This run uses the IHP SG13G2 PDK with a modified .lib file. The gates' delay, capacitance and power values were changed, so the results differ from those of the original IHP SG13G2. The other PDK files (.lef, .gds, wire RC) are unchanged.

**src/rtl/irq_source_conditioner.sv**
```systemverilog
// Interrupt source conditioner: per-line synchroniser, glitch filter and polarity, plus a latched
// rising-edge STATUS register. Define IRQ_GLITCH_FILTER_EN to include the programmable glitch filter.
module irq_source_conditioner #(
  parameter int NUM_IRQ      = 8,
  parameter int SYNC_STAGES  = 2,
  parameter int FILTER_BITS  = 4,
  parameter int FILTER_RESET = 3
) (
  input  logic               clk,
  input  logic               reset,
  input  logic [NUM_IRQ-1:0] irq_raw,
  output logic [NUM_IRQ-1:0] irq_out,
  input  logic [7:0]         i_data,
  output logic [7:0]         o_data,
  input  logic [1:0]         addr,
  input  logic               cs,
  input  logic               rwb
);

  logic                                 we;
  logic                                 re;
  logic [SYNC_STAGES-1:0][NUM_IRQ-1:0]  sync_q;
  logic [NUM_IRQ-1:0]                   sync_s;
  logic [NUM_IRQ-1:0]                   filt;
  logic [NUM_IRQ-1:0]                   polarity;
  logic [NUM_IRQ-1:0]                   status;
  logic [NUM_IRQ-1:0]                   prev_out;
  logic [NUM_IRQ-1:0]                   w1c;

  assign we      = cs & ~rwb;
  assign re      = cs & rwb;
  assign sync_s  = sync_q[SYNC_STAGES-1];
  assign irq_out = filt ^ polarity;
  assign w1c     = (we && addr == 2'd2) ? i_data[NUM_IRQ-1:0] : '0;

  // Synchroniser chain: stage 0 captures the raw asynchronous lines.
  always_ff @(negedge clk) begin
    if (reset) begin
      sync_q <= '0;
    end else begin
      sync_q <= {sync_q[SYNC_STAGES-2:0], irq_raw};
    end
  end

`ifdef IRQ_GLITCH_FILTER_EN
  localparam logic [FILTER_BITS-1:0] CNT_ONE = FILTER_BITS'(1);

  logic [FILTER_BITS-1:0]               filter_len;
  logic [NUM_IRQ-1:0][FILTER_BITS-1:0]  cnt;

  // A line must disagree with filt for FILTER_LEN+1 consecutive samples before filt follows;
  // any bounce back restarts the count. cnt wraps rather than saturates if LEN shrinks mid-count.
  always_ff @(negedge clk) begin
    if (reset) begin
      filt <= '0;
      cnt  <= '0;
    end else begin
      for (int i = 0; i < NUM_IRQ; i++) begin
        if (sync_s[i] == filt[i]) begin
          cnt[i] <= '0;
        end else if (cnt[i] == filter_len) begin
          filt[i] <= sync_s[i];
          cnt[i]  <= '0;
        end else begin
          cnt[i] <= cnt[i] + CNT_ONE;
        end
      end
    end
  end
`else
  always_ff @(negedge clk) begin
    if (reset) begin
      filt <= '0;
    end else begin
      filt <= sync_s;
    end
  end
`endif

  // CPU registers; a fresh rising edge takes priority over a simultaneous W1C on the same bit.
  always_ff @(negedge clk) begin
    if (reset) begin
      polarity <= '0;
      status   <= '0;
      prev_out <= '0;
`ifdef IRQ_GLITCH_FILTER_EN
      filter_len <= FILTER_BITS'(FILTER_RESET);
`endif
    end else begin
      prev_out <= irq_out;
      status   <= (status & ~w1c) | (irq_out & ~prev_out);
      if (we && addr == 2'd0) begin
        polarity <= i_data[NUM_IRQ-1:0];
      end
`ifdef IRQ_GLITCH_FILTER_EN
      if (we && addr == 2'd1) begin
        filter_len <= i_data[FILTER_BITS-1:0];
      end
`endif
    end
  end

  always_comb begin
    o_data = 8'h00;
    if (re) begin
      case (addr)
        2'd0:    o_data = 8'(polarity);
`ifdef IRQ_GLITCH_FILTER_EN
        2'd1:    o_data = 8'(filter_len);
`else
        2'd1:    o_data = 8'h00;
`endif
        2'd2:    o_data = 8'(status);
        default: o_data = 8'(irq_out);
      endcase
    end
  end

endmodule
```
**config.mk**
```make
export PLATFORM = ihp-sg13g2
export DESIGN_NAME = irq_source_conditioner
export DESIGN_NICKNAME = d
export VERILOG_FILES = /design/src/rtl/irq_source_conditioner.sv
export SDC_FILE = /design/constraint.sdc
export NUM_CORES = 1
export LEC_CHECK = 0
export BUFFER_PORTS_ARGS = -buffer_cell sg13g2_buf_2
export CAP_MARGIN = 10
export CORE_MARGIN = 20
export CORE_UTILIZATION = 50
export DETAILED_ROUTE_END_ITERATION = 12
export GPL_TIMING_DRIVEN = 1
export LIB_FILES = /design/modified/sg13g2_stdcell_typ_1p20V_25C.lib
export PLACE_DENSITY = 0.79
export SLEW_MARGIN = 20
export SYNTH_ARGS = -nofsm -noshare
export SYNTH_HDL_FRONTEND = slang
export SYNTH_SLANG_ARGS = --single-unit
```
**constraint.sdc**
```tcl
create_clock -name clk -period 1.1 [get_ports clk]
set_clock_uncertainty 0.05 [all_clocks]
set_input_delay 0.22 -clock clk [delete_from_list [all_inputs] [get_ports clk]]
set_output_delay 0.22 -clock clk [all_outputs]
set_load 0.05 [all_outputs]
```
**ihp-sg13g2_excerpts/config.mk**
```make
# Excerpt of ihp-sg13g2/config.mk
# The design's config.mk overrides what is set with ?=.
export DONT_USE_CELLS += \
sg13g2_lgcp_1 \
sg13g2_sighold \
sg13g2_slgcp_1 \
sg13g2_dfrbp_2
export CORE_MARGIN ?= 17.5
export PLACE_DENSITY ?= 0.65
export MIN_ROUTING_LAYER    ?= Metal2
export MAX_ROUTING_LAYER    ?= Metal5
```
**ihp-sg13g2_excerpts/tech.lef**
```lef
# Excerpt of ihp-sg13g2/lef/sg13g2_tech.lef
LAYER Metal2
  TYPE ROUTING ;
  DIRECTION VERTICAL ;
  PITCH 0.48 ;
  WIDTH 0.20 ;
END Metal2
LAYER Metal3
  TYPE ROUTING ;
  DIRECTION HORIZONTAL ;
  PITCH 0.42 ;
  WIDTH 0.20 ;
END Metal3
LAYER Metal4
  TYPE ROUTING ;
  DIRECTION VERTICAL ;
  PITCH 0.48 ;
  WIDTH 0.20 ;
END Metal4
LAYER Metal5
  TYPE ROUTING ;
  DIRECTION HORIZONTAL ;
  PITCH 0.42 ;
  WIDTH 0.20 ;
END Metal5
# Excerpt of ihp-sg13g2/lef/sg13g2_stdcell.lef
SITE CoreSite
  CLASS CORE ;
  SIZE 0.48 BY 3.78 ;
END CoreSite
```
**ihp-sg13g2_excerpts/setRC.tcl**
```tcl
# Excerpt of ihp-sg13g2/setRC.tcl
# Resistance in kohm and capacitance in pF, per um of wire. Final timing uses extracted values instead.
set_layer_rc -layer Metal2 -resistance 2.53519E-03 -capacitance 1.69121E-04
set_layer_rc -layer Metal3 -resistance 1.54329E-03 -capacitance 1.82832E-04
set_layer_rc -layer Metal4 -resistance 6.31424E-04 -capacitance 1.66454E-04
set_layer_rc -layer Metal5 -resistance 6.84051E-04 -capacitance 8.57431E-05
set_wire_rc -signal -resistance 2.07259E-03 -capacitance 1.73072E-04
set_wire_rc -clock -resistance 2.48603E-03 -capacitance 1.44812E-04
```
**ihp-sg13g2_excerpts/modified/cells.lib**
```liberty
/* modified .lib (not the original values) */
/* Excerpt of the modified library that the flow read. Cells: for some kinds of gate, the type with
   the most instances after synthesis of the first run. The tables are samples, cut to their first
   index points. Everything else is left out. */
/* /design/modified/sg13g2_stdcell_typ_1p20V_25C.lib (modified) */
library (sg13g2_stdcell_typ_1p20V_25C) {
  delay_model : table_lookup;
  capacitive_load_unit (1,pf);
  leakage_power_unit : "1pW";
  time_unit : "1ns";
  voltage_unit : "1V";
  nom_voltage : 1.2;
  power_lut_template (POWER_7x7ds1) {
    variable_1 : input_transition_time;
    variable_2 : total_output_net_capacitance;
  }
  lu_table_template (TIMING_DELAY_7x7ds1) {
    variable_1 : input_net_transition;
    variable_2 : total_output_net_capacitance;
  }
  power_lut_template (passive_POWER_7x1ds1) {
    variable_1 : input_transition_time;
  }
  cell (sg13g2_a22oi_1) {
    area : 10.8486;
    cell_leakage_power : 88.8736;
    pin (Y) {
      direction : "output";
      function : "!((A1*A2)+(B1*B2))";
      timing () {
        related_pin : "A1";
        timing_sense : negative_unate;
        timing_type : combinational;
        cell_rise (TIMING_DELAY_7x7ds1) {
          index_1 ("0.0186, 0.0966");
          index_2 ("0.001, 0.0234, 0.039");
          values ( \
            "0.0816537, 0.28018, 0.416369", \
            "0.123862, 0.330473, 0.467224" \
          );
        }
      }
    }
    pin (A1) {
      direction : "input";
      capacitance : 0.00366226;
      rise_capacitance : 0.00363507;
      fall_capacitance : 0.00368945;
    }
    pin (A2) {
      direction : "input";
      capacitance : 0.00365291;
      rise_capacitance : 0.00371353;
      fall_capacitance : 0.00359231;
    }
    pin (B1) {
      direction : "input";
      capacitance : 0.00358469;
      rise_capacitance : 0.00374656;
      fall_capacitance : 0.00342283;
    }
    pin (B2) {
      direction : "input";
      capacitance : 0.00355816;
      rise_capacitance : 0.00363297;
      fall_capacitance : 0.00348336;
    }
  }
  cell (sg13g2_and2_1) {
    area : 9.072;
    cell_leakage_power : 119.721;
    pin (X) {
      direction : "output";
      function : "(A*B)";
      timing () {
        related_pin : "A";
        timing_sense : positive_unate;
        timing_type : combinational;
        cell_rise (TIMING_DELAY_7x7ds1) {
          index_1 ("0.0186, 0.0966");
          index_2 ("0.001, 0.0234, 0.039");
          values ( \
            "0.0629826, 0.128328, 0.169846", \
            "0.0935628, 0.159833, 0.201278" \
          );
        }
      }
    }
    pin (A) {
      direction : "input";
      capacitance : 0.00246628;
      rise_capacitance : 0.00246804;
      fall_capacitance : 0.00246452;
    }
    pin (B) {
      direction : "input";
      capacitance : 0.00246004;
      rise_capacitance : 0.00251181;
      fall_capacitance : 0.00240826;
    }
  }
  cell (sg13g2_buf_1) {
    area : 7.2576;
    cell_leakage_power : 66.1902;
    pin (X) {
      direction : "output";
      function : "A";
      timing () {
        related_pin : "A";
        timing_sense : positive_unate;
        timing_type : combinational;
        cell_rise (TIMING_DELAY_7x7ds1) {
          index_1 ("0.0186, 0.0966, 0.174");
          index_2 ("0.001, 0.0234, 0.039");
          values ( \
            "0.056162, 0.130306, 0.179547", \
            "0.093761, 0.168628, 0.217949", \
            "0.11728, 0.19298, 0.242208" \
          );
        }
      }
    }
    pin (A) {
      direction : "input";
      capacitance : 0.00219549;
      rise_capacitance : 0.00222395;
      fall_capacitance : 0.00216703;
    }
  }
  cell (sg13g2_dfrbpq_1) {
    area : 48.9888;
    cell_leakage_power : 311.415;
    pin (Q) {
      direction : "output";
      function : "IQ";
      timing () {
        related_pin : "CLK";
        timing_sense : non_unate;
        timing_type : rising_edge;
        cell_rise (TIMING_DELAY_7x7ds1) {
          index_1 ("0.0186, 0.0966");
          index_2 ("0.001, 0.0234, 0.039");
          values ( \
            "0.242284, 0.343412, 0.410552", \
            "0.300519, 0.402538, 0.469858" \
          );
        }
      }
    }
    pin (CLK) {
      direction : "input";
      capacitance : 0.00318513;
      rise_capacitance : 0.00341475;
      fall_capacitance : 0.00291724;
      internal_power () {
        rise_power (passive_POWER_7x1ds1) {
          index_1 ("0.0186, 0.0966");
          values ( \
            "0.0113782, 0.0109803" \
          );
        }
      }
    }
    pin (D) {
      direction : "input";
      capacitance : 0.00163256;
      rise_capacitance : 0.00162096;
      fall_capacitance : 0.00164418;
    }
    pin (RESET_B) {
      direction : "input";
      capacitance : 0.00584966;
      rise_capacitance : 0.00586108;
      fall_capacitance : 0.00584014;
    }
    ff (IQ,IQN) {
      clear : "RESET_B'";
      clocked_on : "CLK";
      next_state : "D";
    }
  }
  cell (sg13g2_inv_1) {
    area : 5.4432;
    cell_leakage_power : 52.9227;
    pin (Y) {
      direction : "output";
      function : "!(A)";
      timing () {
        related_pin : "A";
        timing_sense : negative_unate;
        timing_type : combinational;
        cell_rise (TIMING_DELAY_7x7ds1) {
          index_1 ("0.0186, 0.0966, 0.174");
          index_2 ("0.001, 0.0234");
          values ( \
            "0.0296132, 0.122252", \
            "0.0573601, 0.183426", \
            "0.0712214, 0.231883" \
          );
        }
      }
    }
    pin (A) {
      direction : "input";
      capacitance : 0.0031542;
      rise_capacitance : 0.00321112;
      fall_capacitance : 0.00309728;
    }
  }
  cell (sg13g2_mux2_1) {
    area : 18.144;
    cell_leakage_power : 100.999;
    pin (X) {
      direction : "output";
      function : "(!S*A0)+(S*A1)";
      timing () {
        related_pin : "A0";
        timing_sense : positive_unate;
        timing_type : combinational;
        cell_rise (TIMING_DELAY_7x7ds1) {
          index_1 ("0.0186, 0.0966");
          index_2 ("0.001, 0.0234");
          values ( \
            "0.0715415, 0.135491", \
            "0.103701, 0.167952" \
          );
        }
      }
    }
    pin (A0) {
      direction : "input";
      capacitance : 0.00342008;
      rise_capacitance : 0.0034723;
      fall_capacitance : 0.00336784;
    }
    pin (A1) {
      direction : "input";
      capacitance : 0.00354807;
      rise_capacitance : 0.00360009;
      fall_capacitance : 0.00349605;
    }
    pin (S) {
      direction : "input";
      capacitance : 0.00621188;
      rise_capacitance : 0.00626881;
      fall_capacitance : 0.00615496;
    }
  }
  cell (sg13g2_nand2b_1) {
    area : 9.072;
    cell_leakage_power : 93.8911;
    pin (Y) {
      direction : "output";
      function : "!(!A_N*B)";
      timing () {
        related_pin : "A_N";
        timing_sense : positive_unate;
        timing_type : combinational;
        cell_rise (TIMING_DELAY_7x7ds1) {
          index_1 ("0.0186, 0.0966");
          index_2 ("0.001, 0.0234");
          values ( \
            "0.051569, 0.116387", \
            "0.0845867, 0.14997" \
          );
        }
      }
    }
    pin (A_N) {
      direction : "input";
      capacitance : 0.00302694;
      rise_capacitance : 0.00306734;
      fall_capacitance : 0.00298655;
    }
    pin (B) {
      direction : "input";
      capacitance : 0.00408425;
      rise_capacitance : 0.00424401;
      fall_capacitance : 0.0039245;
    }
  }
  cell (sg13g2_nor2b_1) {
    area : 9.072;
    cell_leakage_power : 66.4316;
    pin (Y) {
      direction : "output";
      function : "!(A+!B_N)";
      timing () {
        related_pin : "A";
        timing_sense : negative_unate;
        timing_type : combinational;
        cell_rise (TIMING_DELAY_7x7ds1) {
          index_1 ("0.0186, 0.0966, 0.174");
          index_2 ("0.001, 0.0234");
          values ( \
            "0.0293173, 0.139513", \
            "0.0483509, 0.168789", \
            "0.0586115, 0.196546" \
          );
        }
      }
      internal_power () {
        related_pin : "B_N";
        rise_power (POWER_7x7ds1) {
          index_1 ("0.0186, 0.0966, 0.174");
          index_2 ("0.001, 0.0234");
          values ( \
            "0.0044095, 0.00457853", \
            "0.00430881, 0.00452517", \
            "0.00427511, 0.00447384" \
          );
        }
      }
    }
    pin (A) {
      direction : "input";
      capacitance : 0.003362;
      rise_capacitance : 0.00344699;
      fall_capacitance : 0.00327702;
    }
    pin (B_N) {
      direction : "input";
      capacitance : 0.00260582;
      rise_capacitance : 0.00264055;
      fall_capacitance : 0.0025711;
    }
  }
  cell (sg13g2_o21ai_1) {
    area : 9.072;
    cell_leakage_power : 68.3856;
    pin (Y) {
      direction : "output";
      function : "!((A1+A2)*B1)";
      timing () {
        related_pin : "A1";
        timing_sense : negative_unate;
        timing_type : combinational;
        cell_rise (TIMING_DELAY_7x7ds1) {
          index_1 ("0.0186, 0.0966, 0.174");
          index_2 ("0.001, 0.0234, 0.039");
          values ( \
            "0.0815466, 0.272825, 0.4038", \
            "0.116325, 0.312359, 0.44368", \
            "0.138938, 0.346193, 0.477995" \
          );
        }
      }
      internal_power () {
        related_pin : "B1";
        rise_power (POWER_7x7ds1) {
          index_1 ("0.0186, 0.0966");
          index_2 ("0.001, 0.0234");
          values ( \
            "0.00150174, 0.00195714", \
            "0.00136574, 0.00174785" \
          );
        }
      }
    }
    pin (A1) {
      direction : "input";
      capacitance : 0.0030344;
      rise_capacitance : 0.00311776;
      fall_capacitance : 0.00295103;
    }
    pin (A2) {
      direction : "input";
      capacitance : 0.00300654;
      rise_capacitance : 0.00317479;
      fall_capacitance : 0.00283829;
    }
    pin (B1) {
      direction : "input";
      capacitance : 0.00288867;
      rise_capacitance : 0.00296966;
      fall_capacitance : 0.00280768;
    }
  }
  cell (sg13g2_or3_1) {
    area : 12.7008;
    cell_leakage_power : 67.0577;
    pin (X) {
      direction : "output";
      function : "(A+B+C)";
      timing () {
        related_pin : "A";
        timing_sense : positive_unate;
        timing_type : combinational;
        cell_rise (TIMING_DELAY_7x7ds1) {
          index_1 ("0.0186, 0.0966, 0.174");
          index_2 ("0.001, 0.0234, 0.039");
          values ( \
            "0.0936068, 0.191686, 0.255065", \
            "0.152891, 0.251542, 0.314863", \
            "0.193197, 0.293431, 0.356697" \
          );
        }
      }
    }
    pin (A) {
      direction : "input";
      capacitance : 0.00360598;
      rise_capacitance : 0.00362069;
      fall_capacitance : 0.00359129;
    }
    pin (B) {
      direction : "input";
      capacitance : 0.00351341;
      rise_capacitance : 0.00356449;
      fall_capacitance : 0.00346232;
    }
    pin (C) {
      direction : "input";
      capacitance : 0.00334028;
      rise_capacitance : 0.00347415;
      fall_capacitance : 0.00320642;
    }
  }
  cell (sg13g2_tiehi) {
    area : 7.2576;
    cell_leakage_power : 43.5496;
    pin (L_HI) {
      direction : "output";
      function : "1";
    }
  }
  cell (sg13g2_xnor2_1) {
    area : 14.5152;
    cell_leakage_power : 126.599;
    pin (Y) {
      direction : "output";
      function : "!(A^B)";
      timing () {
        related_pin : "A";
        timing_sense : non_unate;
        timing_type : combinational;
        cell_rise (TIMING_DELAY_7x7ds1) {
          index_1 ("0.0186, 0.0966");
          index_2 ("0.001, 0.0234");
          values ( \
            "0.0734347, 0.25166", \
            "0.110616, 0.295087" \
          );
        }
      }
    }
    pin (A) {
      direction : "input";
      capacitance : 0.00702724;
      rise_capacitance : 0.00706873;
      fall_capacitance : 0.00698575;
    }
    pin (B) {
      direction : "input";
      capacitance : 0.00636039;
      rise_capacitance : 0.00638701;
      fall_capacitance : 0.00633376;
    }
  }
}
```
The following results are with the modified .lib, not the original.
# ---- Use of the excerpt's cells after synthesis of the first run
# cell_type n area_um2
set synth_cells_by_type {}
lappend synth_cells_by_type {dfrbpq_1 48 2351.5}
lappend synth_cells_by_type {nor2b_1 24 217.7}
lappend synth_cells_by_type {inv_1 17 92.5}
lappend synth_cells_by_type {o21ai_1 16 145.2}
lappend synth_cells_by_type {nand2b_1 9 81.6}
lappend synth_cells_by_type {mux2_1 8 145.2}
lappend synth_cells_by_type {xnor2_1 8 116.1}
lappend synth_cells_by_type {or3_1 8 101.6}
lappend synth_cells_by_type {a22oi_1 8 86.8}
lappend synth_cells_by_type {buf_1 5 36.3}
lappend synth_cells_by_type {and2_1 1 9.1}
lappend synth_cells_by_type {tiehi 1 7.3}
lappend synth_cells_by_type {{other types (13)} 51 475.4}
lappend synth_cells_by_type {total 204 3866.2}

The following results are with the modified .lib, not the original.
==> impl_metrics.toml, run 1 <==
[critical_path]
ff2ff_path_depth = 4
reg2reg_from = "filt[1]"
crit_required_ps = 830
crit_cells = 5
path_cells = "xnor2_1 -> inv_2 -> a22oi_1 -> nor2_2 -> buf_8"
critical_path_class = "register to primary output"
max_stage_delay_ps = 330
cp.arrival_ps = 1920
crit_buf_inv = 2
start_kind = "register"
r2r_slack_ps = -150
cp-end-kind = "primary output"
cpMaxStageDelayCell = "dfrbpq_2"
worst-path-max-fanout = 2
timing.rr.end = "status[1]"
cp_top_family = "flip-flops"

[min_path]
hp-start = "sync_q[6]"
holdPathEnd = "sync_s[6]"
hp-class = "register to register"
hold_depth = 1

[clocking]
numCtsBuffers = 9
clock_latency_ps = 290
htree_levels = 3
path_clk_slew_ps = 70
root_buffer = "buf_4"
cts_sinks = 48
cts_tree = "done"
cts_buffer_depth = 2

[pwr]
seqPwrFrac_pct = 60.6
p_switching_uw = 1109
swShare_pct = 26.72
ir_drop_mv = 8.981
power.share.clock_pct = 29.3
power_density_mw_per_mm2 = 652.9
total_power_uw = 4150
p_leak_uw = 0.08396
p_int_uw = 3041
p_comb_share_pct = 10.1

[synth]
synth_area_mm2 = 0.003866
ys_ff_latch = 48
synth_cells = 204
avgSynthCellArea_um2 = 18.95
synth_cell_types = 25
seq_area_frac_synth_pct = 60.82
ys.warnings.count = 1

[placed_design]
dpl.cell_count = 333
io_buffers = 37
place_congestion = 0.4839
pre_cts_ws_ps = -701.3
dpl.hpwl_um = 5246

[timing]
worst_slack_ps = -1092
setup_violations = 43
rsz0062_at_grt = "true"
worst_pin_slew_ps = 369.6
report.final.slew_viol_count = 0
max-slew-margin-rel_pct = 85.26
hold_viol_final = 0
drv_fanout = 0

[die]
dieArea_mm2 = 0.01637
tapCellCount = 0
coreArea_mm2 = 0.007265
fp-row-count = 22
die_w_um = 127.9
die_h_um = 127.9
start_util_pct = 53.22
ios = 38

[route]
antenna_left = 0
drtPass1Iterations = 4
drt-initial-drc-count = 247
vias_per_cell = 5.831
vias = 2350
drc_errors = 0
routed_wl_um = 12330
post_drt_wl_per_cell_um = 30.59

[layout]
drive_above_1_share_pct = 31.51
nFillCells = 190
areaGrowthSynthToFinish_pct = 64.38
layout_common_cells = "inv_1, tiehi, dfrbpq_1, buf_1, buf_2"
layout_commonest_cell = "inv_1"
final_cells = 403
insertedDiodeCount = 0
layout.nets = 427

[outcome]
violations = "setup timing"
outcome = "finished, violations left"

[flow_run]
drv_cap = 0

[grt]
use_metal2_pct = 29.66
overflow = 0
grt.metal3_usage_pct = 13.70
antenna_found_initial = 0
grt_max_degree = 9
grt_use_metal4_pct = 1.372
track_usage_pct = 10.63
grt_pass1_vias = 2460
top_usage_layer = "Metal2"
grt_pass1_wl_um = 18570
## synth_stat cells
cell / instances / area share (%)
and2_1: 1 / 0.23
or2_1: 1 / 0.23
buf_8: 2 / 1.2
nand2b_1: 9 / 2.1
buf_2: 2 / 0.47
inv_2: 1 / 0.19
o21ai_1: 16 / 3.8
nor2b_2: 1 / 0.33
nor2_1: 16 / 3.0
buf_4: 1 / 0.38
nor2b_1: 24 / 5.6
nor3_1: 8 / 1.9
buf_1: 5 / 0.94
inv_1: 17 / 2.4
xnor2_1: 8 / 3.0
dfrbpq_1: 48 / 61
mux2_1: 8 / 3.8
nand2b_2: 1 / 0.38
nand3_1: 8 / 1.9
a22oi_1: 8 / 2.2
nor2_2: 1 / 0.28
tiehi: 1 / 0.19
or3_1: 8 / 2.6
a21oi_1: 8 / 1.9
nand2_1: 1 / 0.19
## per-stage QoR
stage	hold slack, ps	TNS, ps	area, um2	util (%)
3_3_place_gp	293.4	-28460	5020	69.11
3_5_place_dp	295.9	-29750	5020	69.11
4_1_cts	308.4	-19940	6454	88.84
2_1_floorplan	291.2	-18530	4527	-
6_report	290.7	-19310	6356	87.49
5_1_grt	294.1	-20490	6356	87.49
## cells by family after synthesis
| group | after synthesis | synth area share, % |
|---|---|---|
| xor+xnor | 8 | 3.004 |
| buf+inv | 28 | 5.585 |
| other cells | 1 | 0.1877 |
| compound gates | 32 | 7.876 |
| flops | 48 | 60.82 |
| mux | 8 | 3.754 |
| simple gates | 79 | 18.77 |
## power groups by stage
| stage | Sequential [uW] | Combinational (uW) | Clock [uW] |
|---|---|---|---|
| floorplan | 2550 | 205 | 218 |
| global placement | 2550 | 268 | 218 |
| detailed placement | 2550 | 275 | 218 |
| CTS | 2520 | 376 | 1030 |
| global route | 2510 | 437 | 1350 |
| finish | 2510 | 419 | 1220 |
## layout make-up
cell class / instances / area, um2 / area share, %
repair buffers: 106 / 1727 / 27.18
clock buffers: 9 / 130.6 / 2.055
multi-input cells: 127 / 1404 / 22.10
tie cells: 48 / 348.4 / 5.481
clock inverters: 48 / 261.3 / 4.111
inverters: 17 / 108.9 / 1.713
flip-flops and latches: 48 / 2375 / 37.37
## repair_timing
| item | 4_1_cts | 5_1_grt |
|---|---|---|
| hold buffers | 0 | 0 |
| setup buffers | 66 | 15 |
| resized for setup | 80 | 24 |
| setup endpoints to repair | 61 | 38 |
| pin swaps | 38 | 24 |
## metal layers
layer / routed length, um / up-vias
Metal1: - / 1067
Metal2: 6710 / 1129
Metal3: 4404 / 152
Metal4: 1202 / 2
Metal5: 10 / -
## state kept, by name, indices dropped and copies added, names as in the netlist
register	cells
filt	8
polarity	8
prev_out	8
status	8
sync_q	8
sync_s	8
## how the worst max path moves through the flow
stage / to / start
floorplan: o_data[1] / polarity[1]
global placement: o_data[1] / filt[1]
detailed placement: o_data[2] / filt[2]
CTS: o_data[2] / polarity[2]
global route: o_data[2] / filt[2]
finish: o_data[2] / polarity[2]
Note: power is estimated with default switching activity, not from simulation.
==> inputs of run 2 (changes only) <==
--- a/config.mk
+++ b/config.mk
@@ -9,6 +9,7 @@
 export CAP_MARGIN = 10
 export CORE_MARGIN = 20
 export CORE_UTILIZATION = 50
+export CTS_BUF_LIST = sg13g2_buf_16
 export DETAILED_ROUTE_END_ITERATION = 12
 export GPL_TIMING_DRIVEN = 1
 export LIB_FILES = /design/modified/sg13g2_stdcell_typ_1p20V_25C.lib
The following results are with the modified .lib, not the original.
==> run 2 against run 1 <==
  * The flow still finishes with violations (setup timing)
  * Largest power group unchanged
  * Design area up 8.2%
  * Via count up 11%
  * Critical path depth unchanged
  * Critical path type unchanged
  * Power grew 21%
  * Worst setup slack got worse by 42 ps
  * Worst hold slack gained 7.1 ps
  * Register-to-register slack got worse by 870 ps
  * Sequential share of layout area decreased by 2.9 points
  * Largest cell class unchanged
  * Die area did not move
  * Routed wire length rose by 21%
==> impl_metrics.toml, run 2 (synthesis results as in run 1) <==
[die]
fp-row-count = 22
tapCellCount = 0
ios = 38
start_util_pct = 53.22
die_w_um = 127.9
die_h_um = 127.9
dieArea_mm2 = 0.01637
coreArea_mm2 = 0.007265

[clocking]
cts_sinks = 48
numCtsBuffers = 9
cts_tree = "done"
clock_latency_ps = 280
root_buffer = "buf_16"
htree_levels = 3
path_clk_slew_ps = 70
cts_buffer_depth = 2

[min_path]
holdPathEnd = "sync_s[0]"
hold_depth = 1
hp-start = "sync_q[0]"
hp-class = "register to register"

[pwr]
ir_drop_mv = 9.348
total_power_uw = 5018
power_density_mw_per_mm2 = 729.5
p_leak_uw = 0.07109

[timing]
hold_ws_ps = 297.7
worst_slack_ps = -1134
drv_fanout = 0
worst_pin_slew_ps = 387.1
hold_viol_final = 0
report.final.slew_viol_count = 0
rsz0062_at_grt = "true"
setup_violations = 50
max-slew-margin-rel_pct = 84.56

[critical_path]
cp-end-kind = "primary output"
r2r_slack_ps = -1020
critical_path_class = "register to primary output"
reg2reg_from = "filt[1]"
start_kind = "register"
timing.rr.end = "status[1]"
ff2ff_path_depth = 14
crit_required_ps = 830
worst-path-max-fanout = 2
cp.arrival_ps = 1960

[placed_design]
dpl.hpwl_um = 5246
place_congestion = 0.4839
dpl.cell_count = 333
io_buffers = 37
pre_cts_ws_ps = -701.3

[route]
vias = 2618
post_drt_wl_per_cell_um = 35.35
routed_wl_um = 14960
vias_per_cell = 6.189
drc_errors = 0
metal3_length_um = 5538
drt-initial-drc-count = 341
antenna_left = 0
top_layer = "Metal5"
drt-metal2-wl_um = 7083
drtPass1Iterations = 4
route.metal4.wl_um = 2296

[grt]
antenna_found_initial = 0
grt_max_degree = 9
grt_pass1_vias = 2531
grt_pass1_wl_um = 18740
track_usage_pct = 10.90
overflow = 0

[layout]
insertedDiodeCount = 0
drive_above_1_share_pct = 33.33
finish.utilization_pct = 94.68
layout.nets = 447
layout_common_cells = "inv_1, tiehi, buf_1, dfrbpq_1, buf_2"
layout_commonest_cell = "inv_1"
final_cells = 423
areaGrowthSynthToFinish_pct = 77.90

[outcome]
outcome = "finished, violations left"
violations = "setup timing"

[flow_run]
drv_cap = 0
-- run 2: final cells by class --
type / instances / area [um2]
multi-input combinational: 127 / 1430
fill: 128 / 386.5
clock buffer: 9 / 408.2
timing repair buffer: 126 / 1949
tie: 48 / 348.4
inverter: 17 / 108.9
clock inverter: 48 / 261.3
sequential: 48 / 2373
-- run 2: routing by layer --
metal   track usage, %  up-vias
Metal3           14.45      265
Metal1               -     1102
Metal4           2.423        7
Metal2           28.88     1244
Metal5               0        -
-- run 2: worst max-delay path by stage --
stage,startpoint,to,slack [ps],cells after the start
after global placement,filt[1],o_data[1],-630,5
after detailed placement,filt[2],o_data[2],-700,5
after floorplan,polarity[1],o_data[1],-780,4
after global routing,filt[5],o_data[5],-1220,5
after CTS,filt[2],o_data[2],-960,5
final,filt[5],o_data[5],-1130,5
-- run 2: where the power goes --
| group | switching, uW | internal [uW] |
|---|---|---|
| Sequential | 21.9 | 2490 |
| Combinational | 261 | 205 |
| Clock | 1080 | 951 |
| Total | 1370 | 3650 |
-- run 2: repair_timing --
action / CTS / global route
gates resized for setup: 85 / 46
endpoints found under the setup margin: 61 / 56
pin swaps: 39 / 31
setup buffers: 63 / 26
hold buffers: 0 / 0
-- run 2: worst max-delay path, cell delays in order (launching register included) --
cell      delay (ps)
dfrbpq_1         330
xnor2_1          270
inv_2            120
a22oi_1          230
nor2_2            80
buf_8            110
-- run 2: per-stage QoR --
stage / instance area [um2] / TNS (ps)
final: 6878 / -23260
after detailed placement: 5020 / -29750
after CTS: 6775 / -20890
after global placement: 5020 / -28460
after floorplan: 4527 / -18530
after global routing: 6878 / -24790
